## src/rtl/step_capture_if.sv

```systemverilog
// ---------------------------------------------------------------------------
// step_capture_if
// Read-side bundle of the step_capture event FIFO.
//   rd_en    : pop the FIFO head (ignored while empty)
//   dout     : FIFO head {dir, timestamp[31:0]}, show-ahead, valid while !empty
//   empty    : FIFO holds no entries
//   full     : FIFO holds 2**FIFO_ADDR_BITS entries
//   elemcnt  : number of entries held
// Modports:
//   slave  - the capture block (drives data and status, receives rd_en)
//   master - the consumer (drives rd_en, receives data and status)
// ---------------------------------------------------------------------------
interface step_capture_if #(
    parameter int FIFO_ADDR_BITS = 4
);
    logic                      rd_en;
    logic [32:0]               dout;
    logic                      empty;
    logic                      full;
    logic [FIFO_ADDR_BITS:0]   elemcnt;

    modport slave (
        input  rd_en,
        output dout,
        output empty,
        output full,
        output elemcnt
    );

    modport master (
        output rd_en,
        input  dout,
        input  empty,
        input  full,
        input  elemcnt
    );
endinterface

```

## src/rtl/step_capture.sv

```systemverilog
// ---------------------------------------------------------------------------
// step_capture
// Captures step/dir pulse trains from an external motion controller.
// Both lines are synchronised and glitch-filtered; every accepted step edge
// updates a signed 32-bit position and is time-stamped into a show-ahead FIFO.
//
// Ports:
//   clk           : system clock, all state on the rising edge
//   reset_n       : asynchronous active-low reset
//   step_in       : external step line (asynchronous to clk)
//   dir_in        : external direction line (asynchronous to clk)
//   dedge         : 0 = count rising step edges, 1 = count both edges
//   clock         : free-running system time, stored with each event
//   set_pos       : load position from pos_value (wins over a step event)
//   pos_value     : position load value
//   clear         : empty the FIFO and clear the sticky flags
//   position      : signed step position (wraps modulo 2**32)
//   overflow      : sticky, an event was dropped because the FIFO was full
//   dir_violation : sticky, an event arrived with dir stable < DIR_SETUP cycles
//   fifo          : FIFO read port (rd_en, dout, empty, full, elemcnt)
// ---------------------------------------------------------------------------
module step_capture #(
    parameter int FIFO_ADDR_BITS = 4,
    parameter int FILTER_CYCLES  = 2,
    parameter int DIR_SETUP      = 7
) (
    input  logic               clk,
    input  logic               reset_n,
    input  logic               step_in,
    input  logic               dir_in,
    input  logic               dedge,
    input  logic [31:0]        clock,
    input  logic               set_pos,
    input  logic [31:0]        pos_value,
    input  logic               clear,
    output logic [31:0]        position,
    output logic               overflow,
    output logic               dir_violation,
    step_capture_if.slave      fifo
);

    localparam int DEPTH = 1 << FIFO_ADDR_BITS;
    localparam int AGE_W = (DIR_SETUP < 1) ? 1 : $clog2(DIR_SETUP + 1);

    localparam logic [3:0]                FILT_LAST = 4'(FILTER_CYCLES - 1);
    localparam logic [AGE_W-1:0]          AGE_MAX   = AGE_W'(DIR_SETUP);
    localparam logic [FIFO_ADDR_BITS:0]   CNT_FULL  = (FIFO_ADDR_BITS + 1)'(DEPTH);

    // -----------------------------------------------------------------------
    // Input conditioning: index 0 = step, index 1 = dir.
    // filt_accept pulses in the cycle whose clock edge updates the filtered
    // level, so downstream logic can react on that same edge.
    // -----------------------------------------------------------------------
    logic [1:0] raw_level;
    logic [1:0] filt_level;
    logic [1:0] filt_accept;

    assign raw_level = {dir_in, step_in};

    generate
        for (genvar gi = 0; gi < 2; gi++) begin : g_filter
            logic       sync1_reg;
            logic       sync2_reg;
            logic       level_reg;
            logic [3:0] cnt_reg;

            // The synchronised level must disagree with the filtered level on
            // FILTER_CYCLES consecutive cycles; any agreement restarts the count.
            assign filt_accept[gi] = (sync2_reg != level_reg) && (cnt_reg == FILT_LAST);
            assign filt_level[gi]  = level_reg;

            always_ff @(posedge clk or negedge reset_n) begin
                if (!reset_n) begin
                    sync1_reg <= 1'b0;
                    sync2_reg <= 1'b0;
                    level_reg <= 1'b0;
                    cnt_reg   <= 4'd0;
                end else begin
                    sync1_reg <= raw_level[gi];
                    sync2_reg <= sync1_reg;
                    if (filt_accept[gi]) begin
                        level_reg <= sync2_reg;
                        cnt_reg   <= 4'd0;
                    end else if (sync2_reg != level_reg) begin
                        cnt_reg   <= cnt_reg + 4'd1;
                    end else begin
                        cnt_reg   <= 4'd0;
                    end
                end
            end
        end
    endgenerate

    logic step_f;
    logic dir_f;

    assign step_f = filt_level[0];
    assign dir_f  = filt_level[1];

    // -----------------------------------------------------------------------
    // Event detection and direction setup tracking
    // -----------------------------------------------------------------------
    logic              step_d_reg;
    logic [AGE_W-1:0]  dir_age_reg;
    logic              step_event;
    logic              setup_bad;

    // step_d_reg resets to the same level as step_f, so leaving reset never
    // produces an event by itself.
    assign step_event = dedge ? (step_f ^ step_d_reg) : (step_f & ~step_d_reg);

    // dir_f and dir_age_reg are read before the edge that might change them,
    // so a direction change landing on the event edge is not yet visible.
    assign setup_bad = step_event && (dir_age_reg < AGE_MAX);

    // -----------------------------------------------------------------------
    // Event FIFO
    // -----------------------------------------------------------------------
    logic [32:0]                 mem_reg [DEPTH];
    logic [FIFO_ADDR_BITS-1:0]   wr_ptr_reg;
    logic [FIFO_ADDR_BITS-1:0]   rd_ptr_reg;
    logic [FIFO_ADDR_BITS:0]     count_reg;
    logic                        fifo_empty;
    logic                        fifo_full;
    logic                        pop;
    logic                        push;
    logic [FIFO_ADDR_BITS-1:0]   wr_addr;

    assign fifo_empty = (count_reg == '0);
    assign fifo_full  = (count_reg == CNT_FULL);

    // A clear discards everything, so a same-cycle pop is meaningless and the
    // event (if any) becomes the sole entry at address 0.
    assign pop     = fifo.rd_en && !fifo_empty && !clear;
    assign push    = step_event && (clear || !fifo_full || pop);
    assign wr_addr = clear ? '0 : wr_ptr_reg;

    // Storage carries no reset: pointers define which words are meaningful.
    always_ff @(posedge clk) begin
        if (push) begin
            mem_reg[wr_addr] <= {dir_f, clock};
        end
    end

    logic [31:0] position_reg;
    logic        overflow_reg;
    logic        dir_violation_reg;

    always_ff @(posedge clk or negedge reset_n) begin
        if (!reset_n) begin
            step_d_reg        <= 1'b0;
            dir_age_reg       <= AGE_MAX;
            position_reg      <= 32'd0;
            wr_ptr_reg        <= '0;
            rd_ptr_reg        <= '0;
            count_reg         <= '0;
            overflow_reg      <= 1'b0;
            dir_violation_reg <= 1'b0;
        end else begin
            step_d_reg <= step_f;

            if (filt_accept[1]) begin
                dir_age_reg <= '0;
            end else if (dir_age_reg < AGE_MAX) begin
                dir_age_reg <= dir_age_reg + 1'b1;
            end

            if (set_pos) begin
                position_reg <= pos_value;
            end else if (step_event) begin
                position_reg <= dir_f ? (position_reg + 32'd1) : (position_reg - 32'd1);
            end

            if (clear) begin
                rd_ptr_reg        <= '0;
                wr_ptr_reg        <= push ? FIFO_ADDR_BITS'(1) : '0;
                count_reg         <= push ? (FIFO_ADDR_BITS + 1)'(1) : '0;
                overflow_reg      <= 1'b0;
                dir_violation_reg <= setup_bad;
            end else begin
                if (push) begin
                    wr_ptr_reg <= wr_ptr_reg + 1'b1;
                end
                if (pop) begin
                    rd_ptr_reg <= rd_ptr_reg + 1'b1;
                end
                count_reg <= count_reg
                             + {{FIFO_ADDR_BITS{1'b0}}, push}
                             - {{FIFO_ADDR_BITS{1'b0}}, pop};
                if (step_event && !push) begin
                    overflow_reg <= 1'b1;
                end
                if (setup_bad) begin
                    dir_violation_reg <= 1'b1;
                end
            end
        end
    end

    assign fifo.dout      = mem_reg[rd_ptr_reg];
    assign fifo.empty     = fifo_empty;
    assign fifo.full      = fifo_full;
    assign fifo.elemcnt   = count_reg;
    assign position       = position_reg;
    assign overflow       = overflow_reg;
    assign dir_violation  = dir_violation_reg;

endmodule

```

## src/flat_wrapper.sv

```systemverilog
// flat-port wrapper written by rule: the top's interface ports become plain ports
module step_capture_flat 
#(
    parameter int FIFO_ADDR_BITS = 4,
    parameter int FILTER_CYCLES  = 2,
    parameter int DIR_SETUP      = 7
)
  (clk, reset_n, step_in, dir_in, dedge, clock, set_pos, pos_value, clear, position, overflow, dir_violation, fifo_rd_en, fifo_dout, fifo_empty, fifo_full, fifo_elemcnt);
  step_capture_if #(.FIFO_ADDR_BITS(FIFO_ADDR_BITS)) fifo_i ();
  input  logic clk;
  input  logic reset_n;
  input  logic step_in;
  input  logic dir_in;
  input  logic dedge;
  input  logic [31:0] clock;
  input  logic set_pos;
  input  logic [31:0] pos_value;
  input  logic clear;
  output logic [31:0] position;
  output logic overflow;
  output logic dir_violation;
  input wire logic [$bits(fifo_i.rd_en)-1:0] fifo_rd_en;
  output wire logic [$bits(fifo_i.dout)-1:0] fifo_dout;
  output wire logic [$bits(fifo_i.empty)-1:0] fifo_empty;
  output wire logic [$bits(fifo_i.full)-1:0] fifo_full;
  output wire logic [$bits(fifo_i.elemcnt)-1:0] fifo_elemcnt;
  assign fifo_i.rd_en = fifo_rd_en;
  assign fifo_dout = fifo_i.dout;
  assign fifo_empty = fifo_i.empty;
  assign fifo_full = fifo_i.full;
  assign fifo_elemcnt = fifo_i.elemcnt;
  step_capture #(.FIFO_ADDR_BITS(FIFO_ADDR_BITS), .FILTER_CYCLES(FILTER_CYCLES), .DIR_SETUP(DIR_SETUP)) u_core (.clk(clk), .reset_n(reset_n), .step_in(step_in), .dir_in(dir_in), .dedge(dedge), .clock(clock), .set_pos(set_pos), .pos_value(pos_value), .clear(clear), .position(position), .overflow(overflow), .dir_violation(dir_violation), .fifo(fifo_i));
endmodule
```

## config.mk

```make
export PLATFORM = ihp-sg13g2
export DESIGN_NAME = step_capture_flat
export DESIGN_NICKNAME = d
export VERILOG_FILES = /design/src/rtl/step_capture_if.sv /design/src/rtl/step_capture.sv /design/src/flat_wrapper.sv
export SDC_FILE = /design/constraint.sdc
export NUM_CORES = 1
export LEC_CHECK = 0
export ABC_CLOCK_PERIOD_IN_PS = 3000
export BUFFER_PORTS_ARGS = -buffer_cell sg13g2_buf_4
export CORE_AREA = 20 20 377 522
export DETAILED_ROUTE_END_ITERATION = 6
export DIE_AREA = 0 0 397 542
export GPL_TIMING_DRIVEN = 0
export SLEW_MARGIN = 20
export SYNTH_ARGS = -nofsm -noshare
export SYNTH_HDL_FRONTEND = slang
export SYNTH_SLANG_ARGS = --single-unit
```

## constraint.sdc

```tcl
create_clock -name clk -period 3 [get_ports clk]
set_input_delay 0.15 -clock clk [delete_from_list [all_inputs] [get_ports clk]]
set_output_delay 0.15 -clock clk [all_outputs]
set_load 0.02 [all_outputs]
```

==> out/qor.csv, run 1 <==
stage,metric,value,unit
pwr,IR Drop Worst-Case VDD,5850,uV
setup_path,kind of critical path,reg -> out,
finish,Filler Cells Inserted,10700,
sta,post-layout min period,2.66,ns
sta,setup-violating endpoint count in the final report,0,
finish,footprint of the multi-input gates,20000,sq um
cts,clock-pin slew on the worst setup and hold paths,0.03,ns
setup_path,Worst Path Max Fanout,8,
sta,tightest hold margin,0.0878,ns
pwr,power per cell area,417,nW/um^2
cts,total number of clock tree sinks,593,
routing,final routed wirelength across all metal layers,113000,um
global_routing,pin count of the biggest net entering global routing,17,
sta,Worst Slack Setup Final,0.344,ns
finish,number of flip-flops in the largest register,528,
yosys,netlist area before placement,53100,sq um
global_routing,number of global-route vias before repair,19000,
finish,number of inserted diodes,0,
global_routing,wire length of the first global-routing pass,162000,um
cts,number of gates resized after CTS,0,
cts,number of buffers between clock root and the deepest sink,3,
yosys,cell taking the most area after synthesis,sg13g2_dfrbpq_1,
routing,length of routed Metal4 wiring,1910,um
finish,share of layout cells above drive strength 1,0.130,
routing,remaining routing DRC violations,0,
sta,RSZ-0062 raised after global routing,false,
floorplan,Die Footprint,215000,sq um
finish,post-synthesis to final-layout area growth,22.3,%
cts,clock buffers created by TritonCTS,92,
yosys,commonest cells in the synthesized netlist,"593 x sg13g2_dfrbpq_1, 549 x sg13g2_mux2_1, 165 x sg13g2_mux4_1",
sta,fraction of the cycle the final worst path needs,0.885,
floorplan,number of tap instances,0,
global_routing,antenna violations before repair,1,
global_routing,total global routing overflow,0,
cts,TritonCTS clock tree,done,
pwr,reported leakage power,7560,nW
min_path,hold depth,2,
cts,Max H-tree Level,4,
cts,CTS root buffer,sg13g2_buf_16,
routing,vias after detailed routing,17500,
outcome,status,finished with violations,
routing,length of routed wiring on Metal2,63200,um
finish,utilization after layout,0.365,
routing,Detail Route Metal3 WL,47600,um
outcome,violations in the final reports,fanout limit,
routing,number of DRC violations after detailed-routing iteration 0,760,
floorplan,die span in x,397,um
placed_design,Port-buffer cells,110,
sta,final count of hold timing violations,0,
finish,register cell area after layout,29100,sq um
yosys,count of warnings emitted by yosys,1,
sta,number of max-slew violations in the final report,0,
routing,number of iterations in the first detailed-routing pass,5,
global_routing,All-Layer GR Usage,0.0678,
setup_path,cells on worst reg2reg path,12,
placed_design,final weighted congestion in routability-driven placement,0.509,
floorplan,standard cell core area,178000,sq um
sta,f_max,0.377,GHz
floorplan,Initial Util,0.298,
setup_path,Critical Path End Type,output pin,
yosys,gate count of the mapped netlist,1931,
placed_design,HPWL reported at the end of detailed placement,87600,um
sta,total negative slack for setup checks,0,ns
setup_path,Worst EP arrival,2.51,ns
floorplan,number of rows in the core area,132,
yosys,synth top area cells,"sg13g2_dfrbpq_1 55%, sg13g2_mux2_1 19%, sg13g2_mux4_1 12%, sg13g2_buf_8 2.4%, sg13g2_buf_16 2.3%",
sta,Worst slew margin,0.769,
yosys,distinct cell type count after synthesis,41,
finish,Post-layout nets,2935,
routing,antenna-violating nets left,0,
pwr,"Power, Total",27.1,mW
cts,insertion delay of the later-clocked pin in the worst-skew pair,0.35,ns
placed_design,setup slack after placement,0.514,ns
floorplan,floorplan die height,542,um
flow_run,max-cap violation count,0,
yosys,most used flip-flop cell after synthesis,sg13g2_dfrbpq_1,
sta,largest clock skew in the final design,0.0221,ns
yosys,share of synthesized area occupied by flip-flops and latches,0.547,
routing,average wire per standard cell,39.3,um
sta,Tightest Pin Transition,0.580,ns
floorplan,top-level I/O count,146,
yosys,fraction of synthesized cell area taken by the top area cell type,0.547,
yosys,post-synthesis sequential element count,593,
min_path,class of the tightest hold or removal check,in -> reg,
yosys,most used standard cell by instance count after synthesis,sg13g2_dfrbpq_1,
sta,max-fanout violation count,1,
routing,vias per std cell,6.09,
setup_path,critical path required time,2.85,ns
yosys,average instance area after synthesis,27.5,sq um
setup_path,Critical Path Start Type,flip-flop,
-- layout by cell type (no fill, tap or decap), types with 11 or more instances in the layout --
master and n:
sg13g2_dfrbpq_1 593, sg13g2_buf_1 263, sg13g2_a21oi_1 14, sg13g2_buf_8 54, sg13g2_xor2_1 15, sg13g2_buf_4 132
sg13g2_buf_16 125, sg13g2_xnor2_1 34, sg13g2_tiehi 528, sg13g2_nor2_1 58, sg13g2_inv_1 17, sg13g2_nand3_1 25
sg13g2_nand2_1 41, sg13g2_nor3_1 20, sg13g2_dlygate4sd3_1 54, sg13g2_mux4_1 165, sg13g2_o21ai_1 32, sg13g2_buf_2 24
sg13g2_nand4_1 18, sg13g2_mux2_1 549, sg13g2_nand2b_1 11
-- power by group --
part	switching [mW]	internal (mW)	total, mW
combinational	2.76	4.11	6.88
sequential	0.461	12.5	13.0
clock	2.50	4.74	7.25
total	5.72	21.3	27.1
-- cells by family (layout without fill, tap and decap cells) --
family | after synthesis | after routing | synth area share
simple gates | 245 | 245 | 0.0436
xor+xnor | 49 | 49 | 0.0134
mux | 724 | 724 | 0.310
other cells | 1 | 528 | 0.000137
buf+inv | 261 | 671 | 0.0750
compound gates | 58 | 58 | 0.0108
flops | 593 | 593 | 0.547
-- worst max-delay path, stage by stage, from the launching register on --
cell,delay [ns]
sg13g2_dfrbpq_1,0.17
sg13g2_buf_1,0.13
sg13g2_buf_2,0.16
sg13g2_buf_1,0.33
sg13g2_buf_2,0.24
sg13g2_buf_1,0.39
sg13g2_mux4_1,0.36
sg13g2_mux4_1,0.27
sg13g2_buf_4,0.12
-- routing by layer --
layer	share of wire	track usage
Metal2	0.56	0.173
Metal3	0.42	0.103
Metal4	0.017	0.00153
Metal5	0	0
-- layout make-up --
cell class	count	area share
flip-flops and latches	593	0.448
multi-input cells	1076	0.309
clock buffers	98	0.0685
plain buffers	243	0.0597
tie cells	528	0.0590
repair buffers	311	0.0546
inverters	18	0.00157
clock inverters	1	0.0000839
-- metrics by stage --
| step | area [sq um] | cells |
|---|---|---|
| global route | 64900 | 2868 |
| global placement | 58500 | 2568 |
| detailed placement | 59600 | 2715 |
| finish | 64900 | 2868 |
| floorplan | 56900 | 2458 |
| CTS | 64800 | 2860 |
-- timing repair --
item / 4_1_cts / 5_1_grt
setup buffers: 0 / 0
hold buffers: 46 / 8
hold endpoints to repair: 87 / 40
-- final timing paths --
check | slack [ns] | to | from
max | 0.34 | fifo_dout[32] | u_core.rd_ptr_reg[0]
min | 0.09 | u_core.mem_reg[15][4] | clock[4]
max reg2reg | 0.63 | u_core.mem_reg[2][19] | u_core.g_filter[0].level_reg
min reg2reg | 0.20 | u_core.g_filter[1].sync2_reg | u_core.g_filter[1].sync1_reg
max in group asynchronous | 2.19 | u_core.position[7] | reset_n
min in group asynchronous | 0.22 | u_core.step_d_reg | reset_n
Note: power is estimated with default switching activity, not from simulation.
==> run 2, diff against run 1 <==
--- a/config.mk
+++ b/config.mk
@@ -5,11 +5,12 @@
 export SDC_FILE = /design/constraint.sdc
 export NUM_CORES = 1
 export LEC_CHECK = 0
+export ABC_AREA = 1
 export ABC_CLOCK_PERIOD_IN_PS = 3000
-export BUFFER_PORTS_ARGS = -buffer_cell sg13g2_buf_4
-export CORE_AREA = 20 20 377 522
+export CORE_AREA = 20 20 373 516
 export DETAILED_ROUTE_END_ITERATION = 6
-export DIE_AREA = 0 0 397 542
+export DIE_AREA = 0 0 393 536
+export DONT_BUFFER_PORTS = 1
 export GPL_TIMING_DRIVEN = 0
 export SLEW_MARGIN = 20
 export SYNTH_ARGS = -nofsm -noshare
==> out/qor.csv, run 2 <==
stage,metric,value,unit
outcome,status,finished with violations,
outcome,violations in the final reports,fanout limit,
setup_path,beginning of the worst register-to-register path,u_core.fifo.elemcnt[2],
finish,footprint of the multi-input gates,19700,sq um
yosys,fraction of synthesized cell area taken by the top area cell type,0.560,
routing,remaining routing DRC violations,0,
finish,"most common cell after layout, fill and taps aside",sg13g2_o21ai_1,
min_path,worst hold path endpoint,u_core.mem_reg[1][3],
yosys,netlist area before placement,51900,sq um
floorplan,number of rows in the core area,130,
finish,post-synthesis to final-layout area growth,21.1,%
pwr,"Power, Total",28.2,mW
floorplan,die span in x,393,um
yosys,most used standard cell by instance count after synthesis,sg13g2_nand2_1,
flow_run,max-cap violation count,0,
sta,number of max-slew violations in the final report,0,
floorplan,floorplan die height,536,um
floorplan,number of tap instances,0,
placed_design,final weighted congestion in routability-driven placement,0.557,
setup_path,Worst Path Max Fanout,8,
cts,clock buffers created by TritonCTS,92,
yosys,synth top area cells,"sg13g2_dfrbpq_1 56%, sg13g2_o21ai_1 12%, sg13g2_nand2_1 9.5%, sg13g2_nand3_1 3.9%, sg13g2_nand2b_1 3.1%",
routing,vias after detailed routing,28300,
pwr,power per cell area,449,nW/um^2
finish,Post-layout nets,4232,
floorplan,Die Footprint,211000,sq um
cts,Max H-tree Level,4,
yosys,gate count of the mapped netlist,3235,
yosys,post-synthesis sequential element count,593,
routing,number of DRC violations after detailed-routing iteration 0,3136,
global_routing,All-Layer GR Usage,0.112,
sta,fraction of the cycle the final worst path needs,0.974,
pwr,reported leakage power,7220,nW
routing,average wire per standard cell,44.9,um
min_path,Hold Startpoint,clock[3],
setup_path,Critical Path Start Type,flip-flop,
min_path,class of the tightest hold or removal check,in -> reg,
global_routing,total global routing overflow,0,
yosys,average instance area after synthesis,16.0,sq um
global_routing,antenna violations before repair,3,
global_routing,number of global-route vias before repair,25900,
placed_design,Port-buffer cells,0,
setup_path,critical path required time,2.85,ns
finish,number of inserted diodes,0,
floorplan,top-level I/O count,146,
pwr,IR Drop Worst-Case VDD,10600,uV
finish,share of layout cells above drive strength 1,0.0694,
finish,"commonest non-fill, non-tap cells in the layout","678 x sg13g2_o21ai_1, 677 x sg13g2_nand2_1, 593 x sg13g2_dfrbpq_1",
setup_path,kind of critical path,reg -> out,
floorplan,standard cell core area,173000,sq um
floorplan,Initial Util,0.299,
sta,Tightest Pin Transition,0.668,ns
cts,CTS root buffer,sg13g2_buf_16,
finish,fin cells,4165,
sta,post-layout min period,2.92,ns
setup_path,Setup crit start,u_core.rd_ptr_reg[0],
setup_path,Worst EP arrival,2.77,ns
placed_design,count of placed standard cells including taps,4018,
yosys,cell taking the most area after synthesis,sg13g2_dfrbpq_1,
routing,antenna-violating nets left,0,
routing,vias per std cell,6.80,
cts,postcts setup bufs,0,
global_routing,pin count of the biggest net entering global routing,60,
setup_path,cells on worst reg2reg path,19,
yosys,count of warnings emitted by yosys,1,
cts,insertion delay of the later-clocked pin in the worst-skew pair,0.34,ns
setup_path,Critical Path End Type,output pin,
yosys,commonest cells in the synthesized netlist,"682 x sg13g2_nand2_1, 678 x sg13g2_o21ai_1, 593 x sg13g2_dfrbpq_1",
sta,largest clock skew in the final design,0.0136,ns
sta,Worst slew margin,0.734,
finish,Filler Cells Inserted,11000,
finish,number of flip-flops in the largest register,528,
placed_design,HPWL reported at the end of detailed placement,149000,um
routing,final routed wirelength across all metal layers,187000,um
setup_path,reg-to-reg endpoint,u_core.mem_reg[0][22],
global_routing,wire length of the first global-routing pass,248000,um
cts,number of buffers between clock root and the deepest sink,3,
finish,register cell area after layout,29100,sq um
setup_path,internal reg-to-reg setup slack,0.17,ns
cts,total number of clock tree sinks,593,
sta,f_max,0.342,GHz
cts,TritonCTS clock tree,done,
cts,clock-pin slew on the worst setup and hold paths,0.03,ns
yosys,distinct cell type count after synthesis,36,
routing,number of iterations in the first detailed-routing pass,6,
sta,max-fanout violation count,1,
yosys,most used flip-flop cell after synthesis,sg13g2_dfrbpq_1,
finish,utilization after layout,0.362,
min_path,hold depth,2,
sta,final count of hold timing violations,0,
sta,RSZ-0062 raised after global routing,false,
sta,setup-violating endpoint count in the final report,0,
yosys,share of synthesized area occupied by flip-flops and latches,0.560,
## run 2: worst max path at each step
| stage | endpoint | slack (ns) | cells after the start |
|---|---|---|---|
| floorplan | u_core.position[31] | 1.25 | 27 |
| global placement | fifo_dout[4] | 0.16 | 8 |
| detailed placement | fifo_dout[4] | -0.51 | 11 |
| CTS | fifo_dout[12] | 0.03 | 11 |
| global route | fifo_dout[7] | 0.0008 | 11 |
| finish | fifo_dout[0] | 0.08 | 10 |
## run 2: area by class of cell
cell class,count,share of cell area
clock buffers,98,0.0708
flip-flops and latches,593,0.462
tie cells,528,0.0610
multi-input cells,2225,0.314
clock inverters,1,0.0000867
plain buffers,291,0.0382
inverters,125,0.0114
repair buffers,304,0.0423
## run 2: cell families after synthesis
family / synth area share
muxes: 0.00175
AOI/OAI and AO/OA: 0.166
other: 0.000140
buffers and inverters: 0.0599
DFF: 0.560
and+or+nand+nor: 0.193
xor gates and xnor gates: 0.0185
## run 2: metrics by stage
step           worst slack [ns]  TNS [ns]  cell area (sq um)  hold WS, ns
5_1_grt                0.000772         0              62800       0.0118
3_3_place_gp              0.157         0              55700        0.183
4_1_cts                  0.0257         0              62700      0.00404
2_1_floorplan              1.25         0              55700        0.182
3_5_place_dp             -0.512     -4.68              57500        0.183
6_report                 0.0780         0              62800       0.0646
## run 2: timing repair
| action | 4_1_cts | 5_1_grt |
|---|---|---|
| hold endpoints to repair | 93 | 0 |
| hold buffers | 36 | 0 |
| setup endpoints to repair | 38 | 181 |
| pin swaps | 2 | 2 |
| gates resized for setup | 34 | 28 |
## run 2: power breakdown
part | internal (mW) | switching, mW
sequential | 12.7 | 0.702
clock | 4.74 | 2.51
combinational | 2.29 | 5.25
total | 19.8 | 8.46
## run 2: layer usage
layer / wire (um) / GRT usage / vias to the layer above
Metal1: - / - / 12600
Metal2: 79500 / 0.256 / 13500
Metal3: 74800 / 0.162 / 2074
Metal4: 31700 / 0.0429 / 82
Metal5: 1060 / 0.00106 / -
## run 2: worst max-delay path, stage by stage, from the launching register on
cell and delay, ns:
sg13g2_dfrbpq_1 0.16, sg13g2_buf_1 0.11, sg13g2_buf_2 0.18, sg13g2_buf_4 0.20, sg13g2_buf_1 0.29, sg13g2_buf_1 0.50
sg13g2_a21oi_1 0.18, sg13g2_a221oi_1 0.12, sg13g2_nor2_1 0.14, sg13g2_o21ai_1 0.21, sg13g2_nand2_1 0.34
==> run 3, diff against run 2 <==
--- a/config.mk
+++ b/config.mk
@@ -5,11 +5,10 @@
 export SDC_FILE = /design/constraint.sdc
 export NUM_CORES = 1
 export LEC_CHECK = 0
-export ABC_AREA = 1
 export ABC_CLOCK_PERIOD_IN_PS = 3000
-export CORE_AREA = 20 20 373 516
+export CORE_AREA = 20 20 377 522
 export DETAILED_ROUTE_END_ITERATION = 6
-export DIE_AREA = 0 0 393 536
+export DIE_AREA = 0 0 397 542
 export DONT_BUFFER_PORTS = 1
 export GPL_TIMING_DRIVEN = 0
 export SLEW_MARGIN = 20
==> out/qor.csv, run 3 (synthesis gave the netlist of run 1 again) <==
stage,metric,value,unit
sta,Worst slew margin,0.768,
cts,number of buffers between clock root and the deepest sink,3,
sta,final count of hold timing violations,0,
min_path,hold depth,2,
setup_path,Worst EP arrival,2.47,ns
routing,antenna-violating nets left,0,
finish,number of flip-flops in the largest register,528,
routing,final routed wirelength across all metal layers,112000,um
sta,number of max-slew violations in the final report,0,
min_path,worst hold path endpoint,u_core.mem_reg[15][4],
setup_path,cells on worst reg2reg path,13,
routing,number of iterations in the first detailed-routing pass,4,
cts,TritonCTS clock tree,done,
setup_path,critical path required time,2.85,ns
placed_design,count of placed standard cells including taps,2594,
cts,clock-pin slew on the worst setup and hold paths,0.02,ns
routing,remaining routing DRC violations,0,
floorplan,floorplan die height,542,um
outcome,status,finished with violations,
pwr,reported leakage power,7630,nW
sta,max-fanout violation count,1,
cts,Max H-tree Level,4,
finish,number of inserted diodes,0,
sta,f_max,0.382,GHz
floorplan,die span in x,397,um
sta,post-layout min period,2.62,ns
finish,share of layout cells above drive strength 1,0.0954,
flow_run,max-cap violation count,0,
floorplan,number of tap instances,0,
finish,"commonest non-fill, non-tap cells in the layout","593 x sg13g2_dfrbpq_1, 549 x sg13g2_mux2_1, 528 x sg13g2_tiehi",
sta,RSZ-0062 raised after global routing,false,
sta,total negative slack for setup checks,0,ns
cts,postcts setup bufs,0,
global_routing,total global routing overflow,0,
setup_path,reg-to-reg endpoint,u_core.mem_reg[2][13],
setup_path,beginning of the worst register-to-register path,u_core.fifo.elemcnt[1],
sta,setup-violating endpoint count in the final report,0,
cts,number of gates resized after CTS,0,
setup_path,Critical Path Start Type,flip-flop,
pwr,IR Drop Worst-Case VDD,4790,uV
floorplan,Die Footprint,215000,sq um
floorplan,Initial Util,0.298,
routing,vias after detailed routing,17000,
cts,clock buffers created by TritonCTS,92,
routing,number of DRC violations after detailed-routing iteration 0,806,
outcome,violations in the final reports,fanout limit,
sta,largest clock skew in the final design,0.0207,ns
floorplan,number of rows in the core area,132,
setup_path,Critical Path End Type,output pin,
min_path,Hold Startpoint,clock[4],
cts,total of hold buffers inserted after clock tree synthesis,39,
routing,vias per std cell,6.18,
floorplan,top-level I/O count,146,
finish,fin cells,2757,
global_routing,All-Layer GR Usage,0.0673,
finish,Post-layout nets,2824,
finish,utilization after layout,0.356,
sta,fraction of the cycle the final worst path needs,0.874,
setup_path,internal reg-to-reg setup slack,0.57,ns
min_path,class of the tightest hold or removal check,in -> reg,
global_routing,pin count of the biggest net entering global routing,66,
global_routing,wire length of the first global-routing pass,160000,um
global_routing,number of global-route vias before repair,18600,
setup_path,Worst Path Max Fanout,8,
routing,average wire per standard cell,40.6,um
global_routing,antenna violations before repair,1,
placed_design,final weighted congestion in routability-driven placement,0.512,
placed_design,HPWL reported at the end of detailed placement,86500,um
placed_design,Port-buffer cells,0,
finish,post-synthesis to final-layout area growth,19.2,%
sta,Tightest Pin Transition,0.581,ns
floorplan,standard cell core area,178000,sq um
cts,total number of clock tree sinks,593,
finish,"most common cell after layout, fill and taps aside",sg13g2_dfrbpq_1,
cts,insertion delay of the later-clocked pin in the worst-skew pair,0.35,ns
setup_path,kind of critical path,reg -> out,
pwr,power per cell area,419,nW/um^2
cts,CTS root buffer,sg13g2_buf_16,
## run 3: cell count changes in the layout (fill, tap and decap cells not counted), moves of 98 or more
cell             previous run  this run
sg13g2_a21oi_1            112        14
sg13g2_buf_1              417       264
sg13g2_inv_1              123        17
sg13g2_mux2_1               5       549
sg13g2_mux4_1               0       165
sg13g2_nand2_1            677        41
sg13g2_nand2b_1           179        11
sg13g2_nand3_1            222        25
sg13g2_o21ai_1            678        32
## run 3: cell type report
type | instances | area, sq um
Fill cell | 10700 | 115000
Sequential cell | 593 | 29100
Multi-Input combinational cell | 1076 | 20000
Clock buffer | 98 | 4450
Buffer | 243 | 3880
Tie cell | 528 | 3830
Timing Repair Buffer | 200 | 1920
Inverter | 18 | 102
Clock inverter | 1 | 5.44
## run 3: worst max-delay path by stage
stage / start / to / slack (ns) / cells past startpoint
6_report: u_core.rd_ptr_reg[0] / fifo_dout[32] / 0.38 / 7
5_1_grt: u_core.rd_ptr_reg[0] / fifo_dout[32] / 0.17 / 7
4_1_cts: u_core.rd_ptr_reg[0] / fifo_dout[32] / 0.27 / 7
3_5_place_dp: u_core.fifo.elemcnt[1] / u_core.mem_reg[2][18] / 0.49 / 13
3_3_place_gp: u_core.rd_ptr_reg[0] / fifo_dout[3] / 0.99 / 5
2_1_floorplan: u_core.position[0] / u_core.position[30] / 1.43 / 10
## run 3: critical path, stage by stage, from the launching register on
cell and delay [ns]:
sg13g2_dfrbpq_1 0.17, sg13g2_buf_1 0.11, sg13g2_buf_2 0.15, sg13g2_buf_1 0.36, sg13g2_buf_2 0.24, sg13g2_buf_1 0.42, sg13g2_mux4_1 0.37, sg13g2_mux4_1 0.32
## run 3: stage by stage
| step | cell area, sq um | hold WS (ns) | worst slack, ns | power, mW |
|---|---|---|---|---|
| floorplan | 56900 | 0.182 | 1.43 | 17.8 |
| global placement | 56900 | 0.182 | 0.989 | 19.2 |
| detailed placement | 57900 | 0.182 | 0.493 | 19.4 |
| CTS | 63000 | 0.000309 | 0.268 | 26.7 |
| global route | 63300 | 0.00533 | 0.170 | 27.4 |
| finish | 63300 | 0.0905 | 0.379 | 26.5 |
## run 3: layer usage
metal,global-route usage,routed length (um),share of wire
Metal5,0,12,0.00011
Metal3,0.104,47800,0.43
Metal4,0.00336,2550,0.023
Metal2,0.169,61600,0.55
## run 3: power by group
| part | internal (mW) | switching [mW] |
|---|---|---|
| logic | 3.64 | 2.61 |
| clock network | 4.74 | 2.47 |
| registers | 12.5 | 0.547 |
